`config.mk`:
```
export PLATFORM = asap7
export DESIGN_NAME = param_ram
export DESIGN_NICKNAME = d
export VERILOG_FILES = /design/src/rtl/param_ram_pkg.sv /design/src/rtl/ram_clear_seq.sv /design/src/rtl/param_ram.sv
export SDC_FILE = /design/constraint.sdc
export NUM_CORES = 1
export LEC_CHECK = 0
export BUFFER_PORTS_ARGS = -buffer_cell BUFx2_ASAP7_75t_R
export CAP_MARGIN = 10
export CORE_MARGIN = 2
export CORE_UTILIZATION = 50
export CORNER = TC
export CTS_CLUSTER_SIZE = 20
export DETAILED_ROUTE_END_ITERATION = 7
export GPL_TIMING_DRIVEN = 1
export HOLD_SLACK_MARGIN = 2.0
export PLACE_DENSITY = 0.68
export SLEW_MARGIN = 15
export SYNTH_ARGS = -nofsm -noshare
export SYNTH_HDL_FRONTEND = slang
export SYNTH_HIERARCHICAL = 1
export SYNTH_MINIMUM_KEEP_SIZE = 0
export SYNTH_SLANG_ARGS = --single-unit
```
`constraint.sdc`:
```
# times in ps, capacitances in fF
create_clock -name clk -period 688 [get_ports clk]
set_input_delay 34.4 -clock clk [delete_from_list [all_inputs] [get_ports clk]]
set_output_delay 34.4 -clock clk [all_outputs]
set_load 5 [all_outputs]
```
`src/rtl/param_ram_pkg.sv`:
```
// Shared types and elaboration-time helpers for the parametrised program/data RAM.
package param_ram_pkg;

  typedef enum logic {
    ST_IDLE  = 1'b0,
    ST_CLEAR = 1'b1
  } state_t;

  function automatic int be_w(input int data_w);
    return data_w / 8;
  endfunction

  // A single-word array still needs a one-bit index to stay legal.
  function automatic int idx_w(input int depth);
    return (depth > 1) ? $clog2(depth) : 1;
  endfunction

  function automatic bit params_ok(input int data_w, input int addr_w, input int depth);
    return (data_w > 0) && (data_w % 8 == 0) && (depth > 0) &&
           (longint'(depth) <= (longint'(1) << addr_w));
  endfunction

endpackage

```
`src/rtl/ram_clear_seq.sv`:
```
// Post-reset clear sequencer: sweeps zeros through every word, holding busy until done.
module ram_clear_seq
  import param_ram_pkg::*;
#(
  parameter int DEPTH          = 64,
  parameter int IDX_W          = 6,
  parameter int CLEAR_ON_RESET = 1
) (
  input  logic             clk,
  input  logic             rst,
  output logic             o_busy,
  output logic             o_clr_we,
  output logic [IDX_W-1:0] o_clr_addr
);

  state_t             r_state;
  state_t             w_state_nxt;
  logic [IDX_W-1:0]   r_clr_ptr;
  logic [IDX_W-1:0]   w_clr_ptr_nxt;

  always_ff @(posedge clk) begin
    if (rst) begin
      r_state   <= (CLEAR_ON_RESET != 0) ? ST_CLEAR : ST_IDLE;
      r_clr_ptr <= '0;
    end else begin
      r_state   <= w_state_nxt;
      r_clr_ptr <= w_clr_ptr_nxt;
    end
  end

  always_comb begin
    w_state_nxt   = r_state;
    w_clr_ptr_nxt = r_clr_ptr;
    o_clr_we      = 1'b0;
    case (r_state)
      ST_CLEAR: begin
        // rst alone must never touch the array, so the sweep write waits for release.
        o_clr_we = ~rst;
        if (r_clr_ptr == IDX_W'(DEPTH - 1)) begin
          w_state_nxt   = ST_IDLE;
          w_clr_ptr_nxt = '0;
        end else begin
          w_clr_ptr_nxt = r_clr_ptr + 1'b1;
        end
      end
      default: ;
    endcase
  end

  assign o_busy     = (r_state == ST_CLEAR);
  assign o_clr_addr = r_clr_ptr;

endmodule

```
`src/rtl/param_ram.sv`:
```
// Single-port synchronous RAM with byte enables, optional output register,
// read-valid strobe, out-of-range detection and post-reset clear.
module param_ram
  import param_ram_pkg::*;
#(
  parameter int    DATA_W         = 16,
  parameter int    ADDR_W         = 11,
  parameter int    DEPTH          = 64,
  parameter int    OUT_REG        = 0,
  parameter int    CLEAR_ON_RESET = 1,
  parameter string INIT_FILE      = ""
) (
  input  logic                  clk,
  input  logic                  rst,
  input  logic [ADDR_W-1:0]     address,
  input  logic [DATA_W-1:0]     data_in,
  input  logic [DATA_W/8-1:0]   byte_en,
  input  logic                  rd,
  input  logic                  wr,
  output logic [DATA_W-1:0]     data_out,
  output logic                  rd_valid,
  output logic                  busy,
  output logic                  addr_err
);

  localparam int BE_W  = be_w(DATA_W);
  localparam int IDX_W = idx_w(DEPTH);

  if (!params_ok(DATA_W, ADDR_W, DEPTH)) begin : g_bad_params
    $error("param_ram: DATA_W must be a multiple of 8 and DEPTH <= 2**ADDR_W");
  end

  logic [DATA_W-1:0] r_mem [DEPTH];

  logic             w_busy;
  logic             w_clr_we;
  logic [IDX_W-1:0] w_clr_addr;
  logic [IDX_W-1:0] w_idx;
  logic             w_in_range;
  logic             w_rd_acc;
  logic             w_wr_acc;

  ram_clear_seq #(
    .DEPTH          (DEPTH),
    .IDX_W          (IDX_W),
    .CLEAR_ON_RESET (CLEAR_ON_RESET)
  ) u_clear_seq (
    .clk        (clk),
    .rst        (rst),
    .o_busy     (w_busy),
    .o_clr_we   (w_clr_we),
    .o_clr_addr (w_clr_addr)
  );

  // Full-width compare so high address bits flag an error instead of aliasing.
  assign w_in_range = ({1'b0, address} < (ADDR_W + 1)'(DEPTH));
  assign w_idx      = address[IDX_W-1:0];
  assign w_rd_acc   = rd & ~w_busy & ~rst;
  assign w_wr_acc   = wr & ~rd & ~w_busy & ~rst & (|byte_en);

  always_ff @(posedge clk) begin
    if (w_clr_we) begin
      r_mem[w_clr_addr] <= '0;
    end else if (w_wr_acc && w_in_range) begin
      for (int i = 0; i < BE_W; i++) begin
        if (byte_en[i]) r_mem[w_idx][8*i +: 8] <= data_in[8*i +: 8];
      end
    end
  end

  // ---- stage p0: array read, request strobes ----
  logic [DATA_W-1:0] r_data_p0;
  logic              r_vld_p0;
  logic              r_rerr_p0;
  logic              r_werr_p0;

  always_ff @(posedge clk) begin
    if (rst) begin
      r_data_p0 <= '0;
      r_vld_p0  <= 1'b0;
      r_rerr_p0 <= 1'b0;
      r_werr_p0 <= 1'b0;
    end else begin
      r_vld_p0  <= w_rd_acc;
      r_rerr_p0 <= w_rd_acc & ~w_in_range;
      r_werr_p0 <= w_wr_acc & ~w_in_range;
      if (w_rd_acc) r_data_p0 <= w_in_range ? r_mem[w_idx] : '0;
    end
  end

  // ---- stage p1: optional output register ----
  if (OUT_REG != 0) begin : g_out_reg
    logic [DATA_W-1:0] r_data_p1;
    logic              r_vld_p1;
    logic              r_rerr_p1;

    always_ff @(posedge clk) begin
      if (rst) begin
        r_data_p1 <= '0;
        r_vld_p1  <= 1'b0;
        r_rerr_p1 <= 1'b0;
      end else begin
        r_vld_p1  <= r_vld_p0;
        r_rerr_p1 <= r_rerr_p0;
        if (r_vld_p0) r_data_p1 <= r_data_p0;
      end
    end

    // Write errors are not delayed: they always pulse the cycle after acceptance.
    assign data_out = r_data_p1;
    assign rd_valid = r_vld_p1;
    assign addr_err = r_rerr_p1 | r_werr_p0;
  end else begin : g_no_out_reg
    assign data_out = r_data_p0;
    assign rd_valid = r_vld_p0;
    assign addr_err = r_rerr_p0 | r_werr_p0;
  end

  assign busy = w_busy;

endmodule

```
Word level (Yosys, flattened, before mapping):

Memories as Yosys holds them, arrays and structs flattened.
Cells that the tools add are included.

* output and inout port bits: 19
* bits of input ports: 33
* memories kept: 1
* RAM bits: 1024
* flip-flop bits (word level): 26
* word-level logic and storage cells: 44

* multiplexer cells: 18
* add/sub/neg operators: 1
* reductions and logical operators: 3
* bitwise gates (word level): 13
* order comparisons: 1
* eq/ne operators: 1

Memories
* r_mem: words 64, width 16, read ports 1, clocked after Yosys merged registers in 0, wr ports 1, RTL line param_ram.sv:33 `logic [DATA_W-1:0] r_mem [DEPTH];`

Operator list (count)
* two-way mux 16 bit: 2
* OR reduction 16 bit: 1
* two-way mux 1 bit: 13
* two-way mux 6 bit: 2
* < comparator 11 x 7 -> 1 bit (second input constant): 1
* AND 1 bit: 8
* adder 6 x 1 -> 6 bit (second input constant): 1
* equality test 6 bit (second input constant): 1
* inverter 1 bit: 4
* two-way mux 2 bit: 1
* OR reduction 2 bit: 1
* logical AND 1 bit: 1
* bitwise OR 1 bit: 1

Depth between registers and ports, before layout:

Gate-level depths: netlist (run 1).

* depth in word-level cells: 11
* depth in mapped cells: 13
* gate-level depth less buffers: 8

By module:

Netlist (run 1), hierarchy kept.

By module, submodules not included
* param_ram: instances 1, area an instance 736.713 um^2, cells each 5811
* ram_clear_seq: instances 1, area an instance 4.345 um^2, cells each 34

Least setup slack after synthesis (run 1):

OpenSTA, ideal clock, no wires.

* path type: register -> register
* from: register u_clear_seq.r_state (netlist: u_clear_seq/o_busy)
* to: memory r_mem[60][0]
* arrival: 445.6 ps
* data required time: 669.8 ps
* slack: 224.2 ps
* cell stages (with the launch flop): 11
* setup time: 18.2 ps
* path buffers: 3
* cell sequence: DFFHQNx1 INVx1 OR2x2 OR4x1 OR3x1 NAND2x1 BUFx2 AND4x1 BUFx2 BUFx2 OA21x2

* longest elaborated chain between the ends: 10
* elaborated cells between the ends (all ways): 18
* those cells by class: 12 x mux; 4 x bitwise; 2 x reduce/logical

RTL lines
* start, declared: RTL line ram_clear_seq.sv:16 `state_t r_state;`
* start signal, assigned: RTL line ram_clear_seq.sv:23 `r_state <= (CLEAR_ON_RESET != 0) ? ST_CLEAR : ST_IDLE;`
* start signal, assigned: RTL line ram_clear_seq.sv:26 `r_state <= w_state_nxt;`
* inverter 1 bit: RTL line param_ram.sv:59 `assign w_wr_acc = wr & ~rd & ~w_busy & ~rst & (|byte_en);`
* AND 1 bit (3 in series): RTL line param_ram.sv:59
* logical AND 1 bit: RTL line param_ram.sv:64 `end else if (w_wr_acc && w_in_range) begin`
* two-way mux 1 bit: RTL line param_ram.sv:64
* two-way mux 1 bit: RTL line param_ram.sv:62 `if (w_clr_we) begin`
* two-way mux 1 bit (implied by the code): RTL line param_ram.sv:66 `if (byte_en[i]) r_mem[w_idx][8*i +: 8] <= data_in[8*i +: 8];`
* OR reduction 16 bit (no line)
* two-way mux 16 bit (no line), or another cell as far along
* end, declared: RTL line param_ram.sv:33

Several ways; a longest one is shown, not always the timed one.

Final worst setup path (run 1):

* from: register u_clear_seq.r_state (netlist: u_clear_seq/o_busy)
* to: memory r_mem[2][11]

Same word-level chain as after synthesis.

==> flow_summary.toml, run 1 <==
[logic_synthesis]
ys_async_sr_fraction = 0
synth-warning-count = 33
avgSynthCellArea_um2 = 0.127
syn_nets = 5878
syn-instance-count = 5845
synth.largest_area_cell = "DFFHQNx1"
synth_cell_types = 38
ys_ff_latch = 1050
synth_area_um2 = 741
ys_top_cells_by_count = "NAND2x1 (1330), DFFHQNx1 (1050), OA21x2 (891), INVx1 (499), OA211x2 (462)"
synthFlopType = "DFFHQNx1"
yosysMostFrequentCell = "NAND2x1"
synth_top_area_frac = 0.413
synth-seq-area-share = 0.413
yosys-top-cells-area = "DFFHQNx1 (41%), NAND2x1 (16%), OA21x2 (12%), OA211x2 (7.3%), BUFx2 (3.4%)"

[timing]
final.setup.tns_ps = 0
fmax_ghz = 1.63
finalCritPeriodShare = 0.889
rsz0062_at_grt = "false"
slew_headroom = 0.120
worstMarginPinSlew_ps = 281
skew_ps = 12.4
post-route-min-period_ps = 612
fin_ws_ps = 76.2
setup_viol = 0
hold_viol = 0
hold_slack_ps = 16.4
slew_violations = 0

[min_path]
whs_path_depth = 4
hp-class = "input pin to flop"

[drt]
drt_iter0_drc = 1376
dr_wl_m3_um = 8800
num_vias = 51300
wl_m4_um = 2470
routed_wirelength_um = 18700
drc = 0
antenna_left = 0
drt-m2-wl_um = 7120
dr.pass1.iters = 5
post_drt_wl_per_cell_um = 3.21
vias_per_cell = 8.79

[critical_path]
critPathMaxFanout = 45
path_buf_inv = 2
cp_data_arrival_time_ps = 708
start_kind = "flop"
reg2regPathDepth = 9
endpoint_kind = "flop"
critical_path_class = "flop to flop"
path_cells = "INVx1 -> OR2x2 -> OR5x1 -> OR3x1 -> NAND2x2 -> BUFx3 -> NOR3x2 -> NAND2x1 -> AOI21x1"
slowest_stage = "NAND2x1"
path_depth = 9
slowest_delay_ps = 102
worstPathRequired_ps = 785
path_delay_family = "simple AND/OR/NAND/NOR gates"

[clocking]
h-tree-depth = 2
cts_max_path_buffers = 3
cts_resized = 0
clk_pin_slew_ps = 17
numCtsBuffers = 59
clkLatencyLatePin_ps = 114
root_buffer = "BUFx8"
cts_tree = "built"
clock_sinks = 1050

[place]
dp_slack_ps = 93.2
dp_hpwl_um = 11600
gp_congestion = 0.589
io_buffers = 51
place_inst = 5749
dpl_cell_area_um2 = 715

[outcome]
outcome = "completed"

[die]
core_area_um2 = 1460
io_pins = 52
start_util = 0.507
rows = 141
fp.dieW_um = 42.5
die-area_um2 = 1810
chipHeight_um = 42.5

[finish]
n_antenna_cell = 0
area_delta_synth_final_pct = -0.748
design_area_um2 = 736
instances_no_fill = 5838
utilization = 0.503
fin_nets = 5503
drive_gt1_frac = 0.310

[power_and_ir_drop]
p_sw_frac = 0.240
p_switching_mw = 0.844
peakVddDrop_mv = 3.02
power.density_nw_per_um2 = 4790
p_int_mw = 2.68
leakage_nw = 741
clockPowerShare = 0.345
p_seq_frac = 0.558
power_mw = 3.52
combPwrFrac = 0.097

[grt]
grt_max_degree = 139
grt_pass1_wl_um = 26600
grt_usage = 0.119
first_global_vias = 42400
gr-total-overflow = 0

[run]
drv_cap = 0
## flip-flops by register name, summed over array words and instances, names as in the netlist
register,cells
r_werr_p0,1
rd_valid,1
u_clear_seq/o_clr_addr,6
r_rerr_p0,1
r_mem,1024
u_clear_seq/o_busy,1
data_out,16
## logic make-up after synthesis
| group | synth area share |
|---|---|
| and+or+nand+nor | 0.238 |
| xor gates and xnor gates | 0.000433 |
| buffers and inverters | 0.0933 |
| DFF | 0.413 |
| AOI/OAI and AO/OA | 0.255 |
## power by group through the flow
| stage | logic (mW) | registers [mW] | clock network (mW) |
|---|---|---|---|
| final | 0.342 | 1.96 | 1.22 |
| after global routing | 0.353 | 1.96 | 1.27 |
| after CTS | 0.337 | 1.97 | 1.22 |
| after detailed placement | 0.335 | 2.02 | 0 |
| after global placement | 0.333 | 2.02 | 0 |
| after floorplan | 0.290 | 2.02 | 0 |
## per-layer routing
layer | up-vias | global-route usage | part of all wire
M2 | 28700 | 0.290 | 0.38
M4 | 298 | 0.0386 | 0.13
M3 | 3479 | 0.236 | 0.47
M1 | 18800 | - | -
M6 | 0 | 0 | 0.00037
M7 | - | 0 | 0
M5 | 8 | 0.0148 | 0.018
## worst paths after layout
path | from | endpoint | slack, ps
min | data_in[14] | r_mem[51][14]$_DFFE_PP_ | 16
min reg2reg | r_mem[18][5]$_DFFE_PP_ | r_mem[18][5]$_DFFE_PP_ | 53
max | u_clear_seq/o_busy$_SDFF_PP1_ | r_mem[2][11]$_DFFE_PP_ | 76
max reg2reg | u_clear_seq/o_busy$_SDFF_PP1_ | r_mem[2][11]$_DFFE_PP_ | 76
## worst min-delay path: cells and delay by family
kind,cells,cell delay (ps)
AND/OR/NAND/NOR,2,75
AO/OA/AOI/OAI,1,10
buffers and inverters,1,20
## what timing repair did
item                                   in CTS  in global routing
setup buffers                               0                  0
hold buffers                               13                  0
endpoints found under the hold margin      50                  0
## cell usage in the layout, fill, tap and decap left out, drive strengths merged, types with 5 or more instances in the layout
cell type / n
AND3: 220
AO32: 36
OR5: 8
AND2: 91
AOI22: 7
OA211: 462
OR3: 100
OR2: 5
NAND2: 1334
AND4: 14
AO21: 170
BUF: 201
AOI21: 138
OAI21: 10
AO33: 17
AO22: 7
DFFHQN: 1050
INV: 502
AO211: 7
NOR2: 45
OA21: 891
OR4: 154
## cell type report
| class | count | area (µm²) |
|---|---|---|
| clock buffer | 73 | 19.5 |
| multi-input combinational | 3732 | 366 |
| sequential | 1050 | 306 |
| clock inverter | 3 | 0.321 |
| inverter | 499 | 21.9 |
| timing repair buffer | 128 | 11.6 |
| tap | 353 | 10.3 |
| fill | 7422 | 726 |
Note: power is estimated with default switching activity, not from simulation.
==> inputs of run 2 (changes only) <==
- BUFFER_PORTS_ARGS: -buffer_cell BUFx2_ASAP7_75t_R -> -buffer_cell BUFx4_ASAP7_75t_R
- CORE_ASPECT_RATIO: default -> 0.6
- SYNTH_HIERARCHICAL: 1 -> default
- SYNTH_MINIMUM_KEEP_SIZE: 0 -> default
==> run 2 against run 1 <==
Against the previous run:
- fmax up 6.9%
- via count is 5.3% lower
- critical path type unchanged
- critical path depth fell by 2
- total power increased by 7.7%
- synthesized cell count is 0.51% lower
- largest power group unchanged
- hold slack improved by 3.2 ps
- cell count shrank 2.2%
- first-iteration DRC count barely moved
- count of clock-buffer cells in the layout fell by 13
==> flow_summary.toml, run 2 <==
[outcome]
outcome = "completed"

[finish]
layout_common_cells = "DFFHQNx1 (1050), NAND2x1 (911), AO21x1 (731)"
fin_nets = 5467
regArea_um2 = 306
instances_no_fill = 5709
drive_gt1_frac = 0.184
largest_reg_flops = 1024
n_antenna_cell = 0
final_common_cell = "DFFHQNx1"
regMostFlops = "r_mem"
fillers = 7253
multi_input_area_um2 = 360
area_delta_synth_final_pct = -0.872

[timing]
fmax_ghz = 1.75
post-route-min-period_ps = 573
hold_slack_ps = 19.6
final.setup.tns_ps = 0
hold_viol = 0
rsz0062_at_grt = "false"
slew_violations = 0
finalCritPeriodShare = 0.832
skew_ps = 19.8
worstMarginPinSlew_ps = 257
slew_headroom = 0.196
setup_viol = 0

[clocking]
root_buffer = "BUFx16f"
clock_sinks = 1050
cts_max_path_buffers = 3
numCtsBuffers = 58
cts_tree = "built"
cts_resized = 0
h-tree-depth = 2
clk_pin_slew_ps = 16
postCtsSetupBuffers = 0
clkLatencyLatePin_ps = 109

[critical_path]
cp_data_arrival_time_ps = 655
critical_path_class = "flop to flop"
slowest_stage = "NOR2x1"
path_cells = "INVx8 -> OR5x1 -> OR4x1 -> AO22x1 -> NOR2x1 -> NOR2x1 -> AO21x1"
critPathMaxFanout = 26
endpoint_kind = "flop"
start_kind = "flop"
slowest_delay_ps = 109
worstPathRequired_ps = 770
path_common_cell = "NOR2x1"
r2r_slack_ps = 115

[min_path]
hp-class = "input pin to flop"

[logic_synthesis]
yosys-top-cells-area = "DFFHQNx1 (41%), NAND2x1 (11%), AO21x1 (8.7%), NOR2x1 (8.4%), OA211x2 (7.1%)"
synthFlopType = "DFFHQNx1"
synth.largest_area_cell = "DFFHQNx1"
syn-instance-count = 5815
ys_async_sr_fraction = 0
avgSynthCellArea_um2 = 0.127
synth_cell_types = 41
ys_top_cells_by_count = "DFFHQNx1 (1050), NAND2x1 (911), AO21x1 (731), NOR2x1 (712), INVx1 (462)"
ys_ff_latch = 1050
synth_area_um2 = 739
yosysMostFrequentCell = "DFFHQNx1"
synth-warning-count = 1
syn_nets = 5848
synth_top_area_frac = 0.414
synth-seq-area-share = 0.414

[die]
io_pins = 52
rows = 109
die-area_um2 = 1810
start_util = 0.507
core_area_um2 = 1460
chipHeight_um = 33.8
fp.dieW_um = 53.6

[grt]
gr-total-overflow = 0
grt_max_degree = 137
grt_pass1_wl_um = 24500
grt_busiest_layer = "M2"
grt_use_m3 = 0.180
first_global_vias = 40500
globalRoutem4Util = 0.0378
grtUsagem2 = 0.294
grt_usage = 0.107

[place]
io_buffers = 51
dp_hpwl_um = 10700
place_inst = 5639
gp_congestion = 0.577

[drt]
antenna_left = 0
drt_iter0_drc = 1375
dr.pass1.iters = 6
routed_wirelength_um = 16800
vias_per_cell = 8.51
drc = 0
post_drt_wl_per_cell_um = 2.95
num_vias = 48600

[run]
drv_cap = 0

[power_and_ir_drop]
power.density_nw_per_um2 = 5170
peakVddDrop_mv = 3.17
leakage_nw = 650
==> run 2: changes by cell type in the layout (fill, tap and decap cells not counted), moves of 62 or more <==
| cell | change |
|---|---|
| NOR2x1 | +667 |
| BUFx2 | -62 |
| AND3x1 | -100 |
| AO21x1 | +561 |
| OAI21x1 | +200 |
| AOI21x1 | -138 |
| OA21x2 | -674 |
| NAND2x1 | -419 |
==> run 2: routing by layer <==
metal,share of wire,routed length [µm]
M2,0.44,7390
M3,0.41,6890
M4,0.13,2260
M5,0.017,281
M6,0,0
M7,0,0
==> run 2: final cells by class <==
cell class,instances,area share
clock buffer,60,0.0345
clock inverter,2,0.000677
inverter,464,0.0280
multi-input combinational,3747,0.492
sequential,1050,0.418
tap,273,0.0109
timing repair buffer,113,0.0165
==> run 2: kinds of logic (layout without fill, tap and decap cells) <==
logic type	Yosys count	count (layout)	synth area share
flops	1050	1050	0.414
buf+inv	1018	639	0.0985
xor+xnor	2	2	0.000434
compound gates	1691	1691	0.236
simple gates	2054	2054	0.251
==> run 2: through the flow <==
stage | setup slack (ps) | total power [mW] | cell area [µm²] | utilization
2_1_floorplan | 302 | 2.34 | 739 | -
3_3_place_gp | 148 | 2.38 | 706 | 0.484
3_5_place_dp | 140 | 2.39 | 706 | 0.484
4_1_cts | 131 | 3.79 | 732 | 0.502
5_1_grt | 108 | 3.86 | 733 | 0.502
6_report | 115 | 3.79 | 733 | 0.502
==> run 2: where the power goes <==
group	switching, mW	internal [mW]	total [mW]	leakage, nW
clock	0.617	0.837	1.45	41.7
sequential	0.0656	1.90	1.97	229
combinational	0.183	0.187	0.370	379
total	0.866	2.92	3.79	650
==> run 2: path summary, 6_finish.rpt <==
kind                                      start  cells past startpoint                       endpoint
hold / removal                              rst                      4  u_clear_seq.o_busy$_SDFF_PP1_
setup reg to reg  u_clear_seq.o_busy$_SDFF_PP1_                      7         r_mem[53][4]$_DFFE_PP_
hold reg to reg          r_mem[57][1]$_DFFE_PP_                      1         r_mem[57][1]$_DFFE_PP_
setup / recovery  u_clear_seq.o_busy$_SDFF_PP1_                      7         r_mem[53][4]$_DFFE_PP_
==> run 2: critical path, delay by kind of cell (launching register included) <==
kind	cells	cell delay [ps]
and+or+nand+nor	4	307
AOI/OAI and AO/OA	2	118
buffers and inverters	1	17
DFF	1	103
==> run 2: timing repair <==
item / in CTS / in global routing
hold endpoints to repair: 17 / 1
endpoints found under the setup margin: 0 / 0
hold buffers: 6 / 1
==> inputs of run 3 (changes only) <==
- PLACE_DENSITY: 0.68 -> 0.7
- clock period: 688 -> 500 ps (I/O delays scaled with it)
==> run 3 against run 2 <==
Against the previous run:
- sequential power grew 38%
- total power grew 38%
- combinational power grew 38%
- register-to-register slack lost 100 ps
- clock skew shrank 5.3 ps
- critical endpoint is now r_mem[14][15]$_DFFE_PP_
- critical path depth shrank 1
==> flow_summary.toml, run 3 (synthesis results as in run 2) <==
[grt]
grt_usage = 0.106
grt_pass1_wl_um = 24500
grt_max_degree = 116
gr-total-overflow = 0
first_global_vias = 41200

[critical_path]
reg2regPathDepth = 6
path_buf_inv = 1
endpoint_kind = "flop"
crit_start = "u_clear_seq.o_busy$_SDFF_PP1_"
start_kind = "flop"
slowest_stage = "NAND3x1"
cp_data_arrival_time_ps = 563
critPathMaxFanout = 18
path_depth = 6
critical_path_class = "flop to flop"
path_delay_family = "simple AND/OR/NAND/NOR gates"
path_cells = "INVx8 -> OR5x1 -> OA211x2 -> AO21x1 -> NAND3x1 -> OA21x2"
slowest_delay_ps = 109
r2r_slack_ps = 11
worstPathRequired_ps = 574
worstReg2RegEnd = "r_mem[14][15]$_DFFE_PP_"
crit_end = "r_mem[14][15]$_DFFE_PP_"
r2r-start = "u_clear_seq.o_busy$_SDFF_PP1_"

[power_and_ir_drop]
combPwrFrac = 0.098
p_sw_frac = 0.226
power.density_nw_per_um2 = 7070
power_mw = 5.25
clockPowerShare = 0.387
p_seq_frac = 0.515
leakage_nw = 671
p_switching_mw = 1.19
peakVddDrop_mv = 3.67
p_int_mw = 4.06

[drt]
drt_iter0_drc = 1352
post_drt_wl_per_cell_um = 2.88
routed_wirelength_um = 16700
drc = 0
num_vias = 48800
vias_per_cell = 8.40
dr.pass1.iters = 4
antenna_left = 0

[clocking]
h-tree-depth = 2
cts_tree = "built"
root_buffer = "BUFx16f"
clock_sinks = 1050
clkLatencyLatePin_ps = 99
clk_pin_slew_ps = 23
cts_resized = 0
cts_max_path_buffers = 3
numCtsBuffers = 58

[timing]
setup_viol = 0
worstMarginPinSlew_ps = 272
skew_ps = 14.5
hold_slack_ps = 12.0
hold_viol = 0
rsz0062_at_grt = "false"
slew_violations = 0
fmax_ghz = 2.04
final.setup.tns_ps = 0
post-route-min-period_ps = 489
slew_headroom = 0.150
finalCritPeriodShare = 0.978

[finish]
final_common_cell = "DFFHQNx1"
drive_gt1_frac = 0.198
area_delta_synth_final_pct = 0.434
fin_nets = 5562
n_antenna_cell = 0
largest_reg_flops = 1024
layout_common_cells = "DFFHQNx1 (1050), NAND2x1 (911), AO21x1 (731)"
design_area_um2 = 742
regMostFlops = "r_mem"
instances_no_fill = 5804

[die]
rows = 109
chipHeight_um = 33.8
core_area_um2 = 1460
fp.dieW_um = 53.6
start_util = 0.507
die-area_um2 = 1810
io_pins = 52

[place]
place_inst = 5732
gp_congestion = 0.600
dpl_cell_area_um2 = 715
io_buffers = 51
dp_hpwl_um = 10900

[run]
drv_cap = 0

[min_path]
hp-class = "input pin to flop"
hold_start = "rst"

[outcome]
outcome = "completed"
-- run 3: worst min path at each step --
stage                                              to  slack (ps)  cells after the start
2_1_floorplan                     rd_valid$_SDFF_PP0_          31                      1
3_3_place_gp                   r_mem[57][1]$_DFFE_PP_          52                      1
3_5_place_dp                   r_mem[57][1]$_DFFE_PP_          52                      1
4_1_cts        u_clear_seq.o_clr_addr[1]$_SDFFE_PP0P_           5                      5
5_1_grt                        r_mem[43][2]$_DFFE_PP_           9                      5
6_report       u_clear_seq.o_clr_addr[3]$_SDFFE_PP0P_          12                      5
-- run 3: tightest hold or removal path, stage by stage --
cell,delay (ps)
BUFx2,16
BUFx4,27
BUFx2,21
INVx2,16
AND3x1,20
-- run 3: area by class of cell --
cell class | instances | area [µm²]
Clock buffer | 61 | 26.1
Clock inverter | 1 | 0.146
Fill cell | 7178 | 717
Inverter | 464 | 20.5
Multi-Input combinational cell | 3747 | 360
Sequential cell | 1050 | 306
Tap cell | 273 | 7.96
Timing Repair Buffer | 208 | 21.3
-- run 3: power by group through the flow --
stage / sequential (mW) / combinational [mW] / clock, mW
after CTS: 2.71 / 0.508 / 2.04
after floorplan: 2.77 / 0.441 / 0
after detailed placement: 2.78 / 0.505 / 0
final: 2.71 / 0.512 / 2.03
after global routing: 2.71 / 0.534 / 2.11
after global placement: 2.78 / 0.501 / 0
-- run 3: per-stage QoR --
step                      utilization  setup slack [ps]
after floorplan                     -               114
after global routing            0.509              12.0
after CTS                       0.509              28.6
final                           0.509              10.8
after detailed placement        0.490              26.9
after global placement          0.490              29.0
-- run 3: layer usage --
metal	routed length (µm)	vias up	track usage
M1	-	18600	-
M2	7130	26800	0.287
M3	6880	3057	0.182
M4	2360	270	0.0378
M5	356	14	0.0157
M6	8	0	0
M7	0	-	0
-- run 3: timing repair --
action / in CTS / in global routing
setup buffers: 0 / 0
hold buffers: 10 / 0
hold endpoints to repair: 19 / 0
